Note: the PDK is modified. The flow below ran on IHP SG13G2 with a modified .lib file, in which the cells' delays, pin capacitances and power were randomly rescaled. The results are therefore not those of the original IHP SG13G2. The other PDK files (.lef, .gds, wire RC) are unchanged.

**src/rtl/mem_wb_reg_pkg.sv**
```systemverilog
`default_nettype none
// ============================================================================
//  Module   : mem_wb_reg_pkg
//  Purpose  : Shared constants and types for the MEM/WB pipeline register:
//             the $zero register number, the MEM-stage control bundle and
//             the halt FSM state encoding.
//  Revision : 1.0  initial release
// ============================================================================
package mem_wb_reg_pkg;

    // Register number of the hard-wired zero register; never written.
    localparam logic [4:0] REG_ZERO = 5'd0;

    // Control bundle produced by the MEM stage (9 bits).
    typedef struct packed {
        logic       rw_en;
        logic       lh;
        logic       memread;
        logic       memw;
        logic [4:0] rW;
    } mem_ctrl_t;

    // Halt tracking state.
    typedef enum logic {
        RUN    = 1'b0,
        HALTED = 1'b1
    } halt_state_e;

endpackage : mem_wb_reg_pkg
`default_nettype wire

```
**src/rtl/mem_wb_reg_if.sv**
```systemverilog
`default_nettype none
// ============================================================================
//  Module   : mem_wb_if
//  Purpose  : Bundle of MEM-side inputs and WB/forwarding/status outputs of
//             the MEM/WB pipeline register. The master drives the pipeline
//             side, the slave is the register itself.
//  Revision : 1.0  initial release
// ============================================================================
interface mem_wb_if #(
    parameter int DW = 32,
    parameter int CW = 32
);
    logic          stall;
    logic          flush;
    logic          valid_in;
    logic [DW-1:0] result;
    logic [DW-1:0] mem_v;
    logic          rw_en;
    logic          memread;
    logic [4:0]    rW;
    logic          halt_in;
    logic          resume;
    logic [4:0]    ex_rs;
    logic [4:0]    ex_rt;

    logic [DW-1:0] wb_data;
    logic [4:0]    wb_rW;
    logic          wb_we;
    logic          fwd_a;
    logic          fwd_b;
    logic          halted;
    logic [CW-1:0] retired_cnt;
    logic [CW-1:0] load_cnt;

    modport master (
        output stall, flush, valid_in, result, mem_v, rw_en, memread, rW,
               halt_in, resume, ex_rs, ex_rt,
        input  wb_data, wb_rW, wb_we, fwd_a, fwd_b, halted,
               retired_cnt, load_cnt
    );

    modport slave (
        input  stall, flush, valid_in, result, mem_v, rw_en, memread, rW,
               halt_in, resume, ex_rs, ex_rt,
        output wb_data, wb_rW, wb_we, fwd_a, fwd_b, halted,
               retired_cnt, load_cnt
    );

endinterface : mem_wb_if
`default_nettype wire

```
**src/rtl/mem_wb_reg_fwd_cmp.sv**
```systemverilog
`default_nettype none
// ============================================================================
//  Module   : fwd_cmp
//  Purpose  : Register-number comparator for MEM/WB forwarding. Flags a match
//             only when the WB write is enabled and the destination is not
//             the zero register.
//  Revision : 1.0  initial release
// ============================================================================
import mem_wb_reg_pkg::*;

module fwd_cmp (
    input  wire logic       we_i,
    input  wire logic [4:0] dst_i,
    input  wire logic [4:0] src_i,
    output logic            match_o
);

    assign match_o = we_i && (dst_i != REG_ZERO) && (dst_i == src_i);

endmodule : fwd_cmp
`default_nettype wire

```
**src/rtl/mem_wb_reg.sv**
```systemverilog
`default_nettype none
// ============================================================================
//  Module   : mem_wb_reg
//  Purpose  : MEM/WB pipeline register with write-back select, MEM/WB
//             forwarding detect, halt tracking and retirement statistics.
//             Optional macro MEMWB_STATS_EN enables the retired/load
//             counters; without it both counter ports read as zero.
//  Revision : 1.0  initial release
// ============================================================================
import mem_wb_reg_pkg::*;

module mem_wb_reg #(
    parameter int DW = 32,
    parameter int CW = 32
) (
    input  wire logic clk,
    input  wire logic rst,
    mem_wb_if.slave   bus
);

    // Pipeline fields
    logic          valid_q,   valid_d;
    logic          rw_en_q,   rw_en_d;
    logic          memread_q, memread_d;
    logic [4:0]    rw_q,      rw_d;
    logic [DW-1:0] result_q,  result_d;
    logic [DW-1:0] mem_v_q,   mem_v_d;

    halt_state_e   state_q;

    logic          w_capture;
    logic          w_wb_we;

    // A real capture happens only in RUN with neither stall nor flush.
    assign w_capture = !bus.flush && !bus.stall && (state_q == RUN);

    // Next-state select: flush (or HALTED without stall) loads a bubble,
    // stall holds, otherwise capture the MEM stage.
    always_comb begin
        valid_d   = valid_q;
        rw_en_d   = rw_en_q;
        memread_d = memread_q;
        rw_d      = rw_q;
        result_d  = result_q;
        mem_v_d   = mem_v_q;
        if (bus.flush || (!bus.stall && (state_q == HALTED))) begin
            valid_d   = 1'b0;
            rw_en_d   = 1'b0;
            memread_d = 1'b0;
            rw_d      = REG_ZERO;
            result_d  = '0;
            mem_v_d   = '0;
        end else if (!bus.stall) begin
            valid_d   = bus.valid_in;
            rw_en_d   = bus.rw_en;
            memread_d = bus.memread;
            rw_d      = bus.rW;
            result_d  = bus.result;
            mem_v_d   = bus.mem_v;
        end
    end

    // Pipeline register storage.
    always_ff @(posedge clk or posedge rst) begin
        if (rst) begin
            valid_q   <= 1'b0;
            rw_en_q   <= 1'b0;
            memread_q <= 1'b0;
            rw_q      <= REG_ZERO;
            result_q  <= '0;
            mem_v_q   <= '0;
        end else begin
            valid_q   <= valid_d;
            rw_en_q   <= rw_en_d;
            memread_q <= memread_d;
            rw_q      <= rw_d;
            result_q  <= result_d;
            mem_v_q   <= mem_v_d;
        end
    end

    // Halt FSM: a captured halt instruction wins over a same-edge resume.
    always_ff @(posedge clk or posedge rst) begin
        if (rst) begin
            state_q <= RUN;
        end else begin
            case (state_q)
                RUN: begin
                    if (w_capture && bus.valid_in && bus.halt_in) begin
                        state_q <= HALTED;
                    end
                end
                HALTED: begin
                    if (bus.resume) begin
                        state_q <= RUN;
                    end
                end
                default: state_q <= RUN;
            endcase
        end
    end

    // Write-back select and register-file port.
    assign w_wb_we     = rw_en_q && valid_q && (rw_q != REG_ZERO);
    assign bus.wb_data = memread_q ? mem_v_q : result_q;
    assign bus.wb_rW   = rw_q;
    assign bus.wb_we   = w_wb_we;
    assign bus.halted  = (state_q == HALTED);

    fwd_cmp u_fwd_a (
        .we_i    (w_wb_we),
        .dst_i   (rw_q),
        .src_i   (bus.ex_rs),
        .match_o (bus.fwd_a)
    );

    fwd_cmp u_fwd_b (
        .we_i    (w_wb_we),
        .dst_i   (rw_q),
        .src_i   (bus.ex_rt),
        .match_o (bus.fwd_b)
    );

`ifdef MEMWB_STATS_EN
    logic [CW-1:0] retired_q;
    logic [CW-1:0] load_q;
    logic          w_retire;

    assign w_retire = w_capture && bus.valid_in;

    // Retirement statistics; wrap naturally at 2^CW.
    always_ff @(posedge clk or posedge rst) begin
        if (rst) begin
            retired_q <= '0;
            load_q    <= '0;
        end else if (w_retire) begin
            retired_q <= retired_q + CW'(1);
            if (bus.memread) begin
                load_q <= load_q + CW'(1);
            end
        end
    end

    assign bus.retired_cnt = retired_q;
    assign bus.load_cnt    = load_q;
`else
    assign bus.retired_cnt = {CW{1'b0}};
    assign bus.load_cnt    = {CW{1'b0}};
`endif

endmodule : mem_wb_reg
`default_nettype wire
```
**src/flat_wrapper.sv**
```systemverilog
// flat-port wrapper written by rule: the top's interface ports become plain ports
module mem_wb_reg_flat 
#(
    parameter int DW = 32,
    parameter int CW = 32
)
  (clk, rst, bus_stall, bus_flush, bus_valid_in, bus_result, bus_mem_v, bus_rw_en, bus_memread, bus_rW, bus_halt_in, bus_resume, bus_ex_rs, bus_ex_rt, bus_wb_data, bus_wb_rW, bus_wb_we, bus_fwd_a, bus_fwd_b, bus_halted, bus_retired_cnt, bus_load_cnt);
  mem_wb_if #(.DW(DW), .CW(CW)) bus_i ();
  input  wire logic clk;
  input  wire logic rst;
  input wire logic [$bits(bus_i.stall)-1:0] bus_stall;
  input wire logic [$bits(bus_i.flush)-1:0] bus_flush;
  input wire logic [$bits(bus_i.valid_in)-1:0] bus_valid_in;
  input wire logic [$bits(bus_i.result)-1:0] bus_result;
  input wire logic [$bits(bus_i.mem_v)-1:0] bus_mem_v;
  input wire logic [$bits(bus_i.rw_en)-1:0] bus_rw_en;
  input wire logic [$bits(bus_i.memread)-1:0] bus_memread;
  input wire logic [$bits(bus_i.rW)-1:0] bus_rW;
  input wire logic [$bits(bus_i.halt_in)-1:0] bus_halt_in;
  input wire logic [$bits(bus_i.resume)-1:0] bus_resume;
  input wire logic [$bits(bus_i.ex_rs)-1:0] bus_ex_rs;
  input wire logic [$bits(bus_i.ex_rt)-1:0] bus_ex_rt;
  output wire logic [$bits(bus_i.wb_data)-1:0] bus_wb_data;
  output wire logic [$bits(bus_i.wb_rW)-1:0] bus_wb_rW;
  output wire logic [$bits(bus_i.wb_we)-1:0] bus_wb_we;
  output wire logic [$bits(bus_i.fwd_a)-1:0] bus_fwd_a;
  output wire logic [$bits(bus_i.fwd_b)-1:0] bus_fwd_b;
  output wire logic [$bits(bus_i.halted)-1:0] bus_halted;
  output wire logic [$bits(bus_i.retired_cnt)-1:0] bus_retired_cnt;
  output wire logic [$bits(bus_i.load_cnt)-1:0] bus_load_cnt;
  assign bus_i.stall = bus_stall;
  assign bus_i.flush = bus_flush;
  assign bus_i.valid_in = bus_valid_in;
  assign bus_i.result = bus_result;
  assign bus_i.mem_v = bus_mem_v;
  assign bus_i.rw_en = bus_rw_en;
  assign bus_i.memread = bus_memread;
  assign bus_i.rW = bus_rW;
  assign bus_i.halt_in = bus_halt_in;
  assign bus_i.resume = bus_resume;
  assign bus_i.ex_rs = bus_ex_rs;
  assign bus_i.ex_rt = bus_ex_rt;
  assign bus_wb_data = bus_i.wb_data;
  assign bus_wb_rW = bus_i.wb_rW;
  assign bus_wb_we = bus_i.wb_we;
  assign bus_fwd_a = bus_i.fwd_a;
  assign bus_fwd_b = bus_i.fwd_b;
  assign bus_halted = bus_i.halted;
  assign bus_retired_cnt = bus_i.retired_cnt;
  assign bus_load_cnt = bus_i.load_cnt;
  mem_wb_reg #(.DW(DW), .CW(CW)) u_core (.clk(clk), .rst(rst), .bus(bus_i));
endmodule
```
**config.mk**
```make
export PLATFORM = ihp-sg13g2
export DESIGN_NAME = mem_wb_reg_flat
export DESIGN_NICKNAME = d
export VERILOG_FILES = /design/src/rtl/mem_wb_reg_pkg.sv /design/src/rtl/mem_wb_reg_if.sv /design/src/rtl/mem_wb_reg_fwd_cmp.sv /design/src/rtl/mem_wb_reg.sv /design/src/flat_wrapper.sv
export SDC_FILE = /design/constraint.sdc
export NUM_CORES = 1
export LEC_CHECK = 0
export ABC_AREA = 1
export BUFFER_PORTS_ARGS = -buffer_cell sg13g2_buf_1
export CAP_MARGIN = 20
export CORE_MARGIN = 18
export CORE_UTILIZATION = 35
export DETAILED_ROUTE_END_ITERATION = 6
export GPL_ROUTABILITY_DRIVEN = 0
export LIB_FILES = /design/modified/sg13g2_stdcell_typ_1p20V_25C.lib
export SYNTH_ARGS = -nofsm -noshare
export SYNTH_HDL_FRONTEND = slang
export SYNTH_SLANG_ARGS = --single-unit
```
**constraint.sdc**
```tcl
create_clock -name clk -period 2.5 [get_ports clk]
set_input_delay 0.375 -clock clk [delete_from_list [all_inputs] [get_ports clk]]
set_output_delay 0.375 -clock clk [all_outputs]
set_load 0.01 [all_outputs]
```
**ihp-sg13g2_excerpts/config.mk**
```make
# From ihp-sg13g2/config.mk (excerpt)
# A value set with ?= is a default, which the design's own settings replace.
export DONT_USE_CELLS += \
sg13g2_lgcp_1 \
sg13g2_sighold \
sg13g2_slgcp_1 \
sg13g2_dfrbp_2
export IO_PLACER_V ?= Metal2
export IO_PLACER_H ?= Metal3
export MIN_ROUTING_LAYER    ?= Metal2
export MAX_ROUTING_LAYER    ?= Metal5
```
**ihp-sg13g2_excerpts/tech.lef**
```lef
# From ihp-sg13g2/lef/sg13g2_tech.lef (excerpt)
LAYER Metal1
  TYPE ROUTING ;
  DIRECTION HORIZONTAL ;
  PITCH 0.42 ;
  WIDTH 0.16 ;
END Metal1
LAYER Metal2
  TYPE ROUTING ;
  DIRECTION VERTICAL ;
  PITCH 0.48 ;
  WIDTH 0.20 ;
END Metal2
LAYER Metal3
  TYPE ROUTING ;
  DIRECTION HORIZONTAL ;
  PITCH 0.42 ;
  WIDTH 0.20 ;
END Metal3
LAYER Metal4
  TYPE ROUTING ;
  DIRECTION VERTICAL ;
  PITCH 0.48 ;
  WIDTH 0.20 ;
END Metal4
LAYER Metal5
  TYPE ROUTING ;
  DIRECTION HORIZONTAL ;
  PITCH 0.42 ;
  WIDTH 0.20 ;
END Metal5
# From ihp-sg13g2/lef/sg13g2_stdcell.lef (excerpt)
SITE CoreSite
  CLASS CORE ;
  SIZE 0.48 BY 3.78 ;
END CoreSite
```
**ihp-sg13g2_excerpts/setRC.tcl**
```tcl
# From ihp-sg13g2/setRC.tcl (excerpt)
# Resistance in kohm and capacitance in pF, per um of wire. Final timing uses extracted values instead.
set_layer_rc -layer Metal2 -resistance 2.53519E-03 -capacitance 1.69121E-04
set_layer_rc -layer Metal3 -resistance 1.54329E-03 -capacitance 1.82832E-04
set_layer_rc -layer Metal4 -resistance 6.31424E-04 -capacitance 1.66454E-04
set_layer_rc -layer Metal5 -resistance 6.84051E-04 -capacitance 8.57431E-05
set_wire_rc -signal -resistance 2.07259E-03 -capacitance 1.73072E-04
set_wire_rc -clock -resistance 2.48603E-03 -capacitance 1.44812E-04
```
**ihp-sg13g2_excerpts/modified/cells.lib**
```liberty
/* modified .lib (not the original values) */
/* Excerpt of the modified library that the flow read. Cells: for some kinds of gate, the type with
   the most total area after synthesis (run 1). It also covers part of the worst setup path after
   layout (run 1). Delay tables are given for some arcs of that path, cut to the rows and columns
   near its slews and loads. Of an arc's conditions, only those that set its delay on the path are
   kept. Further tables are examples, with their first few index points only. Other cells,
   attributes and tables are omitted. */
/* /design/modified/sg13g2_stdcell_typ_1p20V_25C.lib (modified) */
library (sg13g2_stdcell_typ_1p20V_25C) {
  delay_model : table_lookup;
  capacitive_load_unit (1,pf);
  leakage_power_unit : "1pW";
  time_unit : "1ns";
  voltage_unit : "1V";
  nom_voltage : 1.2;
  power_lut_template (POWER_7x7ds1) {
    variable_1 : input_transition_time;
    variable_2 : total_output_net_capacitance;
  }
  lu_table_template (TIMING_DELAY_7x7ds1) {
    variable_1 : input_net_transition;
    variable_2 : total_output_net_capacitance;
  }
  power_lut_template (passive_POWER_7x1ds1) {
    variable_1 : input_transition_time;
  }
  cell (sg13g2_a21oi_1) {
    area : 9.072;
    cell_leakage_power : 59.528;
    pin (Y) {
      direction : "output";
      function : "!((A1*A2)+B1)";
      timing () {
        related_pin : "B1";
        timing_sense : negative_unate;
        timing_type : combinational;
        when : "(A1 * !A2)";
        cell_rise (TIMING_DELAY_7x7ds1) {
          index_1 ("0.0186, 0.0966");
          index_2 ("0.001, 0.0234");
          values ( \
            "0.0327463, 0.131633", \
            "0.0528909, 0.157708" \
          );
        }
      }
    }
    pin (A1) {
      direction : "input";
      capacitance : 0.00340573;
    }
    pin (A2) {
      direction : "input";
      capacitance : 0.00344592;
    }
    pin (B1) {
      direction : "input";
      capacitance : 0.00325247;
    }
  }
  cell (sg13g2_buf_1) {
    area : 7.2576;
    cell_leakage_power : 46.3331;
    pin (X) {
      direction : "output";
      function : "A";
      timing () {
        related_pin : "A";
        timing_sense : positive_unate;
        timing_type : combinational;
        cell_rise (TIMING_DELAY_7x7ds1) {
          index_1 ("0.0186, 0.0966, 0.174");
          index_2 ("0.001, 0.0234, 0.039");
          values ( \
            "0.0462218, 0.107243, 0.147769", \
            "0.0771661, 0.138782, 0.179374", \
            "0.0965228, 0.158824, 0.199339" \
          );
        }
      }
    }
    pin (A) {
      direction : "input";
      capacitance : 0.00251236;
    }
  }
  cell (sg13g2_dfrbpq_1) {
    area : 48.9888;
    cell_leakage_power : 204.206;
    pin (Q) {
      direction : "output";
      function : "IQ";
      timing () {
        related_pin : "CLK";
        timing_sense : non_unate;
        timing_type : rising_edge;
        cell_rise (TIMING_DELAY_7x7ds1) {
          index_1 ("0.0186, 0.0966");
          index_2 ("0.0234, 0.039, 0.0648");
          values ( \
            "0.135149, 0.161572, 0.205413", \
            "0.158418, 0.184912, 0.228534" \
          );
        }
      }
    }
    pin (CLK) {
      direction : "input";
      capacitance : 0.00279738;
      internal_power () {
        rise_power (passive_POWER_7x1ds1) {
          index_1 ("0.0186, 0.0966, 0.174");
          values ( \
            "0.0111573, 0.0107671, 0.0107938" \
          );
        }
      }
    }
    pin (D) {
      direction : "input";
      capacitance : 0.00143382;
    }
    pin (RESET_B) {
      direction : "input";
      capacitance : 0.00513753;
    }
    ff (IQ,IQN) {
      clear : "RESET_B'";
      clocked_on : "CLK";
      next_state : "D";
    }
  }
  cell (sg13g2_inv_1) {
    area : 5.4432;
    cell_leakage_power : 50.4026;
    pin (Y) {
      direction : "output";
      function : "!(A)";
      timing () {
        related_pin : "A";
        timing_sense : negative_unate;
        timing_type : combinational;
        cell_rise (TIMING_DELAY_7x7ds1) {
          index_1 ("0.0186, 0.0966");
          index_2 ("0.001, 0.0234, 0.039");
          values ( \
            "0.0185082, 0.0764072, 0.115323", \
            "0.0358501, 0.114641, 0.155108" \
          );
        }
      }
    }
    pin (A) {
      direction : "input";
      capacitance : 0.00237998;
    }
  }
  cell (sg13g2_nand2_1) {
    area : 7.2576;
    cell_leakage_power : 36.5605;
    pin (Y) {
      direction : "output";
      function : "!(A*B)";
      timing () {
        related_pin : "A";
        timing_sense : negative_unate;
        timing_type : combinational;
        cell_rise (TIMING_DELAY_7x7ds1) {
          index_1 ("0.0186, 0.0966");
          index_2 ("0.001, 0.0234, 0.039");
          values ( \
            "0.013858, 0.0529848, 0.0793586", \
            "0.0266604, 0.0790029, 0.106318" \
          );
        }
      }
      internal_power () {
        related_pin : "B";
        rise_power (POWER_7x7ds1) {
          index_1 ("0.0186, 0.0966, 0.174");
          index_2 ("0.001, 0.0234, 0.039");
          values ( \
            "0.00128516, 0.00138236, 0.0013661", \
            "0.00118465, 0.00129268, 0.0012961", \
            "0.0012613, 0.00125205, 0.0012765" \
          );
        }
      }
    }
    pin (A) {
      direction : "input";
      capacitance : 0.00277049;
    }
    pin (B) {
      direction : "input";
      capacitance : 0.002859;
    }
  }
  cell (sg13g2_nor2_1) {
    area : 7.2576;
    cell_leakage_power : 43.9495;
    pin (Y) {
      direction : "output";
      function : "!(A+B)";
      timing () {
        related_pin : "B";
        timing_sense : negative_unate;
        timing_type : combinational;
        cell_fall (TIMING_DELAY_7x7ds1) {
          index_1 ("0.0186, 0.0966, 0.174, 0.3294");
          index_2 ("0.001, 0.0234");
          values ( \
            "0.0184285, 0.0619421", \
            "0.0362851, 0.100616", \
            "0.0458166, 0.129492", \
            "0.0578501, 0.17267" \
          );
        }
      }
    }
    pin (A) {
      direction : "input";
      capacitance : 0.00249336;
    }
    pin (B) {
      direction : "input";
      capacitance : 0.00239363;
    }
  }
  cell (sg13g2_o21ai_1) {
    area : 9.072;
    cell_leakage_power : 96.2464;
    pin (Y) {
      direction : "output";
      function : "!((A1+A2)*B1)";
      timing () {
        related_pin : "A1";
        timing_sense : negative_unate;
        timing_type : combinational;
        cell_rise (TIMING_DELAY_7x7ds1) {
          index_1 ("0.0186, 0.0966, 0.174");
          index_2 ("0.001, 0.0234");
          values ( \
            "0.0561469, 0.187847", \
            "0.0800926, 0.215067", \
            "0.0956626, 0.238363" \
          );
        }
      }
      internal_power () {
        related_pin : "B1";
        rise_power (POWER_7x7ds1) {
          index_1 ("0.0186, 0.0966, 0.174");
          index_2 ("0.001, 0.0234");
          values ( \
            "0.00160531, 0.00209212", \
            "0.00145993, 0.00186839", \
            "0.00160048, 0.00173127" \
          );
        }
      }
    }
    pin (A1) {
      direction : "input";
      capacitance : 0.00323669;
    }
    pin (A2) {
      direction : "input";
      capacitance : 0.00320698;
    }
    pin (B1) {
      direction : "input";
      capacitance : 0.00308124;
    }
  }
  cell (sg13g2_tielo) {
    area : 7.2576;
    cell_leakage_power : 27.1886;
    pin (L_LO) {
      direction : "output";
      function : "0";
    }
  }
}
```
# results with the modified .lib
# == Cells and area after synthesis (run 1), for the excerpt's cell types ==
# synth_cells_by_type
cell_type,count,area_um2
dfrbpq_1,73,3576.2
nand2_1,95,689.5
o21ai_1,73,662.3
buf_1,65,471.7
inv_1,78,424.6
a21oi_1,32,290.3
nor2_1,35,254.0
tielo,1,7.3
types not in the excerpt (8),40,636.9
all cells,492,7012.7

# == Cell delays on the worst setup path of the routed design (run 1) ==
# With extracted wires. A load is pins plus wire; the timer also models wire resistance, so a delay can differ from the table's value at that load.
# layout_path_start
path_kind,reg-to-output
launch_clk_at_ns,0.2754
# layout_path_arcs
cell_type,pins,edges,input_wire_delay_ns,input_slew_ns,load_cap_pF,arc_delay_ns
dfrbpq_1,CLK -> Q,rise -> rise,0.0000,0.0260,0.0320,0.1514
buf_1,A -> X,rise -> rise,0.0002,0.0824,0.0265,0.1407
buf_1,A -> X,rise -> rise,0.0007,0.1061,0.0339,0.1684
buf_1,A -> X,rise -> rise,0.0004,0.1339,0.0310,0.1680
nor2_1,B -> Y,rise -> fall,0.0005,0.1233,0.0047,0.0512
a21oi_1,B1 -> Y,fall -> rise,0.0000,0.0338,0.0036,0.0484
buf_1,A -> X,rise -> rise,0.0000,0.0430,0.0159,0.0965
# layout_path_end
arrival_time_ns,1.1021
required_ns,2.1250
slack_ns,1.0229

# results with the modified .lib
==> summary.md, run 1 <==
| Metric | Value |
|---|---|
| Via count | 3200 |
| Via/cell ratio | 4.834 |
| DRC | 0 |
| Status | finished, violations left |
| Multiplexer area fraction after synthesis | 0% |
| CP max FO | 8 |
| Crit path kind | reg2out |
| Post-DP HPWL | 12740 um |
| Initial core utilization | 35.53% |
| Clock sink count | 73 |
| Final TNS setup | 0 ns |
| Hold WC Path Type | reg2reg |
| Buffers on Ports | 128 |
| Post-CTS setup buffer count | 0 |
| Leak | 0.3460 uW |
| Required time worst endpoint | 2.12 ns |
| Crit start category | register |
| Hold Path Sink | u_core.result_q[6] |
| Main combinational cell family by area after synthesis | buffers and inverters |
| R2R Setup Slk | 1.56 ns |
| Layout cell share with drive strength beyond 1 | 4.079% |
| Final WL | 15240 um |
| WP data arrival | 1.10 ns |
| Max-fanout violation count | 1 |
| Worst Max-Slew Pin Slew | 0.2272 ns |
| MaxCap Viol Count | 0 |
| Seq/Total Area, Yosys | 51.00% |
| Busiest grt layer | Metal2 |
| Post-route ant nets | 0 |
| Metal3 Use GR | 10.77% |
| Commonest non-fill, non-tap cells in the layout | buf_1 (168), nand2_1 (95), inv_1 (78), o21ai_1 (73), dfrbpq_1 (73) |
| Fmax | 677.0 MHz |
| Setup Viol. Count Final | 0 |
| Simple-Gate Fraction of Synth Area | 15.89% |
| CTS Buf Count | 17 |
| Initial DRC count | 130 |
| Synth cell types | 16 |
| Layout Nets | 745 |
| Most used cell, CP | buf_1 |
| Critical R2R Launch | u_core.bus.halted |
| Hold path cells | 2 |
| Die H | 177.6 um |
| Slew Limit Fails | 0 |
| CP startpoint | u_core.memread_q |
| Max VDD drop | 3.319 mV |
| Min cycle time layout | 1.477 ns |
| # rows | 37 |
| Area Overhead vs Synth | 22.35% |
| Reg2Reg Depth | 6 |
| Post-CTS Hold Buffers | 0 |
| Drt pass-1 iters | 4 |
| Clk buf depth | 2 |
| Vias in the first global route | 3435 |
| CORE AREA | 19740 um^2 |
| Hold path startpoint | u_core.result_q[6] |
| Clk Latency, worst-skew pair | 0.28 ns |
| Global-route track usage on Metal4 | 0% |
| RSZ-0062 raised after global routing | no |
| Final Hold Vio Count | 0 |
| Die Footprint | 31520 um^2 |
| Syn Inst Count | 492 |
| I/O Pins | 193 |
| Tap Count | 0 |
| Crit path largest cell delay | 0.17 ns |
| Global-route wire length before repair | 23160 um |
| Overall power | 2935 uW |
| Worst slew margin | 90.94% |
| Post-route clock period utilization | 59.08% |
| Failing checks | fanout limit |
| Post-synthesis compound-gate area fraction | 13.58% |
| Commonest non-fill, non-tap cell in the layout | buf_1 |
| CTS H-tree lvls | 4 |
| Gr usage total | 6.518% |
| DP Worst Slack | 1.212 ns |
| ANT cells | 0 |
| Ys Warns | 1 |
| Average size of a mapped cell | 14.25 um^2 |
| Worst r2r dst | u_core.mem_v_q[27] |
| Cells along the critical path | buf_1 > buf_1 > buf_1 > nor2_1 > a21oi_1 > buf_1 |
| Clock skew | 0.003997 ns |
| Antenna violations before repair | 0 |
| Crit path capture type | output port |
| DR WL/cell | 23.02 um |
| Slowest CP cell | buf_1 |
| Final WS setup | 1.023 ns |
| Clock Tree Root | buf_8 |
| Synth Register Bits | 73 |
| CTS resizes | 0 |
| Pwr dens | 342.1 nW/um^2 |
| CTS tree | built |
| Xor/xnor share of the synthesized area | 0% |
| GR Overflow Total | 0 |
| Die Span X | 177.6 um |
| Register clock-pin slew on the reported worst setup and hold paths | 0.03 ns |
| Metal2 GRT Util | 15.84% |
| Pin count of the biggest net entering global routing | 17 |
| Cell Area, Synth | 7013 um^2 |
## layer usage
| layer | wire (um) | vias up | part of all wire (%) |
|---|---|---|---|
| Metal5 | 0 | - | 0 |
| Metal4 | 158 | 0 | 1.0 |
| Metal1 | - | 1783 | - |
| Metal2 | 8187 | 1384 | 54 |
| Metal3 | 6893 | 33 | 45 |
## cell families after synthesis
| group | Yosys count |
|---|---|
| buffers and inverters | 165 |
| AND/OR/NAND/NOR | 148 |
| AO/OA/AOI/OAI | 105 |
| flip-flops | 73 |
| other | 1 |
## synth_stat cells
| cell type | number | area share [%] |
|---|---|---|
| nand2b_1 | 11 | 1.4 |
| o21ai_1 | 73 | 9.4 |
| inv_1 | 78 | 6.1 |
| a21oi_1 | 32 | 4.1 |
| nand2_1 | 95 | 9.8 |
| buf_2 | 13 | 1.7 |
| buf_16 | 7 | 4.5 |
| tielo | 1 | 0.10 |
| inv_2 | 1 | 0.10 |
| nor3_2 | 1 | 0.23 |
| nor2_1 | 35 | 3.6 |
| buf_1 | 65 | 6.7 |
| buf_8 | 1 | 0.34 |
| dfrbpq_1 | 73 | 51 |
| nand3_1 | 4 | 0.52 |
| nor3_1 | 2 | 0.26 |
## worst max-delay path by stage
stage	to	cells after the start
5_1_grt	bus_wb_data[11]	6
2_1_floorplan	u_core.bus.halted	1
3_3_place_gp	u_core.result_q[27]	8
3_5_place_dp	u_core.result_q[27]	8
4_1_cts	bus_wb_data[11]	6
6_report	bus_wb_data[7]	6
## final cells by class
class	count	area (um^2)
Sequential cell	73	3576
Inverter	79	431.8
Timing Repair Buffer	169	1228
Tie cell	64	464.5
Multi-Input combinational cell	253	2067
Fill cell	1242	11160
Clock buffer	24	812.9
## flip-flops by register name (all words and copies together) (netlist names)
signal             count
u_core.bus.halted      1
u_core.bus.wb_rW       5
u_core.mem_v_q        32
u_core.memread_q       1
u_core.result_q       32
u_core.rw_en_q         1
u_core.valid_q         1
## worst max-delay path, delay by kind of cell, from the launching register on
family	cells	cell delay, ns
buf+inv	4	0.58
flops	1	0.15
simple gates	1	0.05
compound gates	1	0.05
## through the flow
| stage | util, % | hold WS, ns | instance area (um^2) | cells |
|---|---|---|---|---|
| final | 43.47 | 0.1956 | 8580 | 662 |
| after floorplan | - | 0.1815 | 7470 | 555 |
| after global placement | 39.35 | 0.1892 | 7767 | 638 |
| after detailed placement | 39.35 | 0.1905 | 7767 | 638 |
| after global routing | 43.47 | 0.1835 | 8580 | 662 |
| after CTS | 43.47 | 0.1852 | 8580 | 662 |
## power breakdown
part	switching [uW]	total [uW]	internal, uW
Combinational	171	230	58.8
Sequential	16.7	1700	1680
Clock	412	1010	595
Note: power is estimated with default switching activity, not from simulation.
==> run 2, diff against run 1 <==
- clock period: 2.5 -> 1.2 ns (I/O delays scaled with it)
# results with the modified .lib
==> summary.md, run 2 (synthesis gave the netlist of run 1 again) <==
| Metric | Value |
|---|---|
| Critical path depth | 5 (was 6) |
| Crit path buf inv count | 3 (was 4) |
| Final WL | 16240 um (was 15240 um) |
| Post-CTS setup buffer count | 0 (unchanged) |
| Commonest non-fill, non-tap cell in the layout | buf_1 (unchanged) |
| Clock skew | 0.01179 ns (was 0.003997 ns) |
| Status | finished, violations left (unchanged) |
| GR Overflow Total | 0 (unchanged) |
| Pin count of the biggest net entering global routing | 17 (unchanged) |
| CTS H-tree lvls | 4 (unchanged) |
| Cells along the critical path | buf_2 > buf_2 > nor2_1 > a21oi_1 > buf_1 (was buf_1 > buf_1 > buf_1 > nor2_1 > a21oi_1 > buf_1) |
| Worst slew margin | 91.86% (was 90.94%) |
| I/O Pins | 193 (unchanged) |
| Busiest grt layer | Metal2 (unchanged) |
| Flop pwr share | 57.4% (was 57.8%) |
| Most used cell, CP | buf_2 (was buf_1) |
| Hold path startpoint | bus_mem_v[21] (was u_core.result_q[6]) |
| MaxCap Viol Count | 0 (unchanged) |
| Crit start category | register (unchanged) |
| Antenna violations before repair | 0 (unchanged) |
| Layout cell share with drive strength beyond 1 | 4.979% (was 4.079%) |
| Vias in the first global route | 3540 (was 3435) |
| Die Span X | 177.6 um (unchanged) |
| Sw Share | 20.42% (was 20.44%) |
| Commonest non-fill, non-tap cells in the layout | buf_1 (171), nand2_1 (95), inv_1 (77), o21ai_1 (73), dfrbpq_1 (73) (was buf_1 (168), nand2_1 (95), inv_1 (78), o21ai_1 (73), dfrbpq_1 (73)) |
| Final TNS setup | 0 ns (unchanged) |
| Clk buf depth | 2 (unchanged) |
| Via/cell ratio | 4.807 (was 4.834) |
| Global-route wire length before repair | 23820 um (was 23160 um) |
| CORE AREA | 19740 um^2 (unchanged) |
| CTS Buf Count | 17 (unchanged) |
| Via count | 3379 (was 3200) |
| Area Overhead vs Synth | 31.02% (was 22.35%) |
| Clock power frac | 33.9% (was 34.3%) |
| ANT cells | 0 (unchanged) |
| DR WL/cell | 23.11 um (was 23.02 um) |
| Fmax | 916.9 MHz |
| Post-route clock period utilization | 90.89% |
| DRC | 0 (unchanged) |
| Failing checks | fanout limit (unchanged) |
| # rows | 37 (unchanged) |
| Layout Nets | 786 (was 745) |
| Crit path capture type | output port (unchanged) |
| Setup Viol. Count Final | 0 (unchanged) |
| Power Internal | 4904 uW (was 2335 uW) |
| Critical R2R Launch | u_core.bus.halted (unchanged) |
| Initial core utilization | 35.53% (unchanged) |
| Hold WC Path Type | in2reg (was reg2reg) |
| Final Hold Vio Count | 0 (unchanged) |
| Crit path kind | reg2out (unchanged) |
| Reg2Reg Depth | 5 (was 6) |
| Hold Path Sink | u_core.mem_v_q[21] (was u_core.result_q[6]) |
| Pwr dens | 670.7 nW/um^2 (was 342.1 nW/um^2) |
| Die H | 177.6 um (unchanged) |
| Net switching power | 1258 uW (was 599.9 uW) |
| Metal2 GRT Util | 16.87% (was 15.84%) |
| Clk Latency, worst-skew pair | 0.29 ns (was 0.28 ns) |
| Leak | 0.3332 uW (was 0.3460 uW) |
| Clock Tree Root | buf_8 (unchanged) |
| Fin cells | 703 (was 662) |
| Register clock-pin slew on the reported worst setup and hold paths | 0.03 ns (about the same) |
| Max-fanout violation count | 1 (unchanged) |
| Global-route track usage on Metal4 | 0% (unchanged) |
| Hold_ws | 0.01805 ns (was 0.1956 ns) |
| CP max FO | 8 (unchanged) |
| Post-DP HPWL | 12910 um (was 12740 um) |
| Drt pass-1 iters | 4 (unchanged) |
| R2R Setup Slk | 0.41 ns (was 1.56 ns) |
| RSZ-0062 raised after global routing | no (unchanged) |
| Metal3 Use GR | 11.10% (was 10.77%) |
| Initial DRC count | 185 (was 130) |
| Worst Max-Slew Pin Slew | 0.2041 ns (was 0.2272 ns) |
| Hold path cells | 3 (was 2) |
| Buffers on Ports | 128 (unchanged) |
| Combinational fraction of design power | 8.7% (was 7.8%) |
| Required time worst endpoint | 1.02 ns (was 2.12 ns) |
| Slowest CP cell | dfrbpq_1 (was buf_1) |
| Clock sink count | 73 (unchanged) |
| Max VDD drop | 5.756 mV (was 3.319 mV) |
| Worst r2r dst | u_core.result_q[1] (was u_core.mem_v_q[27]) |
| Die Footprint | 31520 um^2 (unchanged) |
| CTS tree | built (unchanged) |
| Largest delay share family, worst path | buffers and inverters (unchanged) |
| WP data arrival | 0.91 ns (was 1.10 ns) |
| Tap Count | 0 (unchanged) |
| Slew Limit Fails | 0 (unchanged) |
| Crit path largest cell delay | 0.15 ns (was 0.17 ns) |
| Total placed cells including tap cells | 648 (was 638) |
| Min cycle time layout | 1.091 ns |
| Post-route ant nets | 0 (unchanged) |
| Gr usage total | 6.833% (was 6.518%) |
-- run 2: area by class of cell --
class	instances	area, um^2
tie cells	64	464.5
fillers	1207	10550
multi-input cells	253	2067
clock buffers	24	812.9
flip-flops and latches	73	3576
repair buffers	210	1834
inverters	79	433.6
-- run 2: timing repair --
item	4_1_cts	5_1_grt
setup endpoints to repair	0	7
endpoints found under the hold margin	18	13
resized for setup	0	2
hold buffers	18	13
-- run 2: power groups by stage --
stage | combinational [uW] | sequential, uW | clock (uW)
2_1_floorplan | 354 | 3550 | 0
3_3_place_gp | 476 | 3560 | 0
3_5_place_dp | 486 | 3560 | 0
4_1_cts | 512 | 3540 | 2140
5_1_grt | 617 | 3550 | 2250
6_report | 536 | 3540 | 2090
-- run 2: tightest hold or removal path, stage by stage --
cell	delay (ns)
buf_1	0.05
nand2_1	0.02
o21ai_1	0.03
-- run 2: worst max-delay path by stage --
stage,start,to,slack [ns]
floorplan,rst,u_core.bus.halted,0.36
global placement,bus_stall,u_core.mem_v_q[3],0.31
detailed placement,bus_stall,u_core.result_q[1],0.27
CTS,u_core.memread_q,bus_wb_data[13],0.02
global route,u_core.memread_q,bus_wb_data[13],0.002
finish,u_core.memread_q,bus_wb_data[13],0.11
-- run 2: per-layer routing --
layer / share of wire, % / vias up / wire [um]
Metal3: 44 / 44 / 7111
Metal5: 0 / - / 0
Metal1: - / 1861 / -
Metal4: 1.8 / 0 / 300
Metal2: 54 / 1474 / 8832
-- run 2: stage by stage --
| stage | utilization (%) | power (uW) | area [um^2] | setup slack (ns) |
|---|---|---|---|---|
| floorplan | - | 3908 | 7472 | 0.3576 |
| global placement | 39.85 | 4037 | 7865 | 0.3054 |
| detailed placement | 39.85 | 4049 | 7865 | 0.2654 |
| CTS | 45.46 | 6194 | 8972 | 0.02174 |
| global route | 46.55 | 6415 | 9188 | 0.001937 |
| finish | 46.55 | 6162 | 9188 | 0.1094 |
==> run 3, diff against run 2 <==
- CORE_UTILIZATION: 35 -> 44
- PLACE_DENSITY: unset -> 0.78
# results with the modified .lib
==> summary.md, run 3 (synthesis gave the netlist of run 1 again) <==
| Metric | Value |
|---|---|
| Hold Path Sink | u_core.valid_q (was u_core.mem_v_q[21]) |
| Required time worst endpoint | 1.45 ns (was 1.02 ns) |
| Antenna violations before repair | 0 (unchanged) |
| Global-route track usage on Metal4 | 0.03471% (was 0%) |
| Metal2 GRT Util | 25.10% (was 16.87%) |
| Die H | 162.2 um (was 177.6 um) |
| Commonest non-fill, non-tap cells in the layout | buf_1 (170), nand2_1 (95), inv_1 (77), o21ai_1 (73), dlygate4sd3_1 (73) (was buf_1 (171), nand2_1 (95), inv_1 (77), o21ai_1 (73), dfrbpq_1 (73)) |
| Critical R2R Launch | u_core.bus.halted (unchanged) |
| Clock sink count | 73 (unchanged) |
| Gr usage total | 9.010% (was 6.833%) |
| Leak | 0.2116 uW (was 0.3332 uW) |
| Via count | 3728 (was 3379) |
| Min cycle time layout | 1.087 ns (was 1.091 ns) |
| Area Overhead vs Synth | 36.30% (was 31.02%) |
| CORE AREA | 15690 um^2 (was 19740 um^2) |
| Clk Latency, worst-skew pair | 0.32 ns (was 0.29 ns) |
| WP data arrival | 1.33 ns (was 0.91 ns) |
| Reg2Reg Depth | 6 (was 5) |
| Metal3 Use GR | 12.45% (was 11.10%) |
| DRC | 0 (unchanged) |
| CTS H-tree lvls | 4 (unchanged) |
| Vias in the first global route | 3692 (was 3540) |
| Crit path kind | reg2reg (was reg2out) |
| Die Footprint | 26320 um^2 (was 31520 um^2) |
| CP max FO | 8 (unchanged) |
| Crit start category | register (unchanged) |
| Layout Nets | 832 (was 786) |
| Fin cells | 749 (was 703) |
| Final WL | 17650 um (was 16240 um) |
| Busiest grt layer | Metal2 (unchanged) |
| Final Hold Vio Count | 0 (unchanged) |
| Hold WC Path Type | in2reg (unchanged) |
| Crit path capture type | register (was output port) |
| Global-route wire length before repair | 26530 um (was 23820 um) |
| MaxCap Viol Count | 0 (unchanged) |
| Initial DRC count | 269 (was 185) |
| Final TNS setup | 0 ns (unchanged) |
| CTS tree | built (unchanged) |
| Status | finished, violations left (unchanged) |
| GR Overflow Total | 0 (unchanged) |
| Clock Tree Root | buf_4 (was buf_8) |
| Max VDD drop | 10.34 mV (was 5.756 mV) |
| Pin count of the biggest net entering global routing | 17 (unchanged) |
| CTS Buf Count | 17 (unchanged) |
| Commonest non-fill, non-tap cell in the layout | buf_1 (unchanged) |
| R2R Setup Slk | 0.11 ns (was 0.41 ns) |
| Post-DP HPWL | 12810 um (was 12910 um) |
| Fmax | 920.0 MHz (was 916.9 MHz) |
| I/O Pins | 193 (unchanged) |
| RSZ-0062 raised after global routing | no (unchanged) |
| Hold path startpoint | bus_valid_in (was bus_mem_v[21]) |
| Initial core utilization | 44.70% (was 35.53%) |
| Fillers | 811 (was 1207) |
| Tap Count | 0 (unchanged) |
| Post-route ant nets | 0 (unchanged) |
| # rows | 33 (was 37) |
| Hold path cells | 3 (unchanged) |
| Drt pass-1 iters | 4 (unchanged) |
| Worst Max-Slew Pin Slew | 0.2348 ns (was 0.2041 ns) |
| Worst r2r dst | u_core.bus.halted (was u_core.result_q[1]) |
| Via/cell ratio | 4.977 (was 4.807) |
| ANT cells | 0 (unchanged) |
| Setup Viol. Count Final | 0 (unchanged) |
| Die Span X | 162.2 um (was 177.6 um) |
| Clock skew | 0.002638 ns (was 0.01179 ns) |
| Register clock-pin slew on the reported worst setup and hold paths | 0.03 ns (about the same) |
| DR WL/cell | 23.56 um (was 23.11 um) |
| Pwr dens | 573.9 nW/um^2 (was 670.7 nW/um^2) |
| Post-route clock period utilization | 90.58% (was 90.89%) |
| Failing checks | fanout limit (unchanged) |
| Layout cell share with drive strength beyond 1 | 5.474% (was 4.979%) |
| Total placed cells including tap cells | 652 (was 648) |
| Worst slew margin | 90.64% (was 91.86%) |
| Slew Limit Fails | 0 (unchanged) |
| Clk buf depth | 2 (unchanged) |
| Max-fanout violation count | 1 (unchanged) |
| Buffers on Ports | 128 (unchanged) |
## run 3: layout make-up
type | count | area [um^2] | area share (%)
tie cells | 64 | 464.5 | 4.860
clock buffers | 24 | 455.4 | 4.765
repair buffers | 256 | 2560 | 26.78
inverters | 79 | 433.6 | 4.537
flip-flops and latches | 73 | 3578 | 37.43
multi-input cells | 253 | 2067 | 21.62
## run 3: worst max path at each step
stage,cells past startpoint,end,startpoint
floorplan,1,u_core.bus.halted,rst
global placement,5,bus_wb_data[9],u_core.memread_q
detailed placement,6,u_core.result_q[24],bus_stall
CTS,5,bus_wb_data[9],u_core.memread_q
global route,5,bus_wb_data[7],u_core.memread_q
finish,6,u_core.bus.halted,u_core.bus.halted
## run 3: power breakdown
| part | internal, uW | switching, uW | total, uW |
|---|---|---|---|
| logic | 207 | 402 | 609 |
| registers | 3500 | 37.8 | 3540 |
| clock network | 657 | 684 | 1340 |
| total | 4360 | 1120 | 5490 |
## run 3: worst max-delay path: stages, from the launching register on
cell	delay, ns
dfrbpq_1	0.12
nor3_2	0.16
buf_2	0.16
buf_2	0.13
nand3_1	0.06
o21ai_1	0.04
dlygate4sd3_1	0.35
## run 3: what timing repair did
action / CTS / global route
setup endpoints to repair: 0 / 21
hold endpoints to repair: 71 / 1
resized for setup: 0 / 6
setup buffers: 0 / 0
hold buffers: 72 / 1
## run 3: routing by layer
metal	share of wire (%)	vias to the layer above	routed length [um]
Metal1	-	1950	-
Metal5	0.034	-	6
Metal3	39	120	6909
Metal2	57	1656	10100
Metal4	3.5	2	626
## run 3: through the flow
| step | util (%) | total power (uW) | worst slack (ns) | instance area [um^2] | hold slack [ns] |
|---|---|---|---|---|---|
| 6_report | 60.93 | 5486 | 0.1130 | 9558 | 0.04289 |
| 3_5_place_dp | 50.31 | 4051 | 0.2977 | 7893 | 0.1904 |
| 2_1_floorplan | - | 3908 | 0.3576 | 7472 | 0.1815 |
| 3_3_place_gp | 50.31 | 4030 | 0.3533 | 7893 | 0.1892 |
| 5_1_grt | 60.93 | 5723 | 0.02244 | 9558 | 0.02876 |
| 4_1_cts | 60.71 | 5505 | 0.005739 | 9524 | 0.003526 |
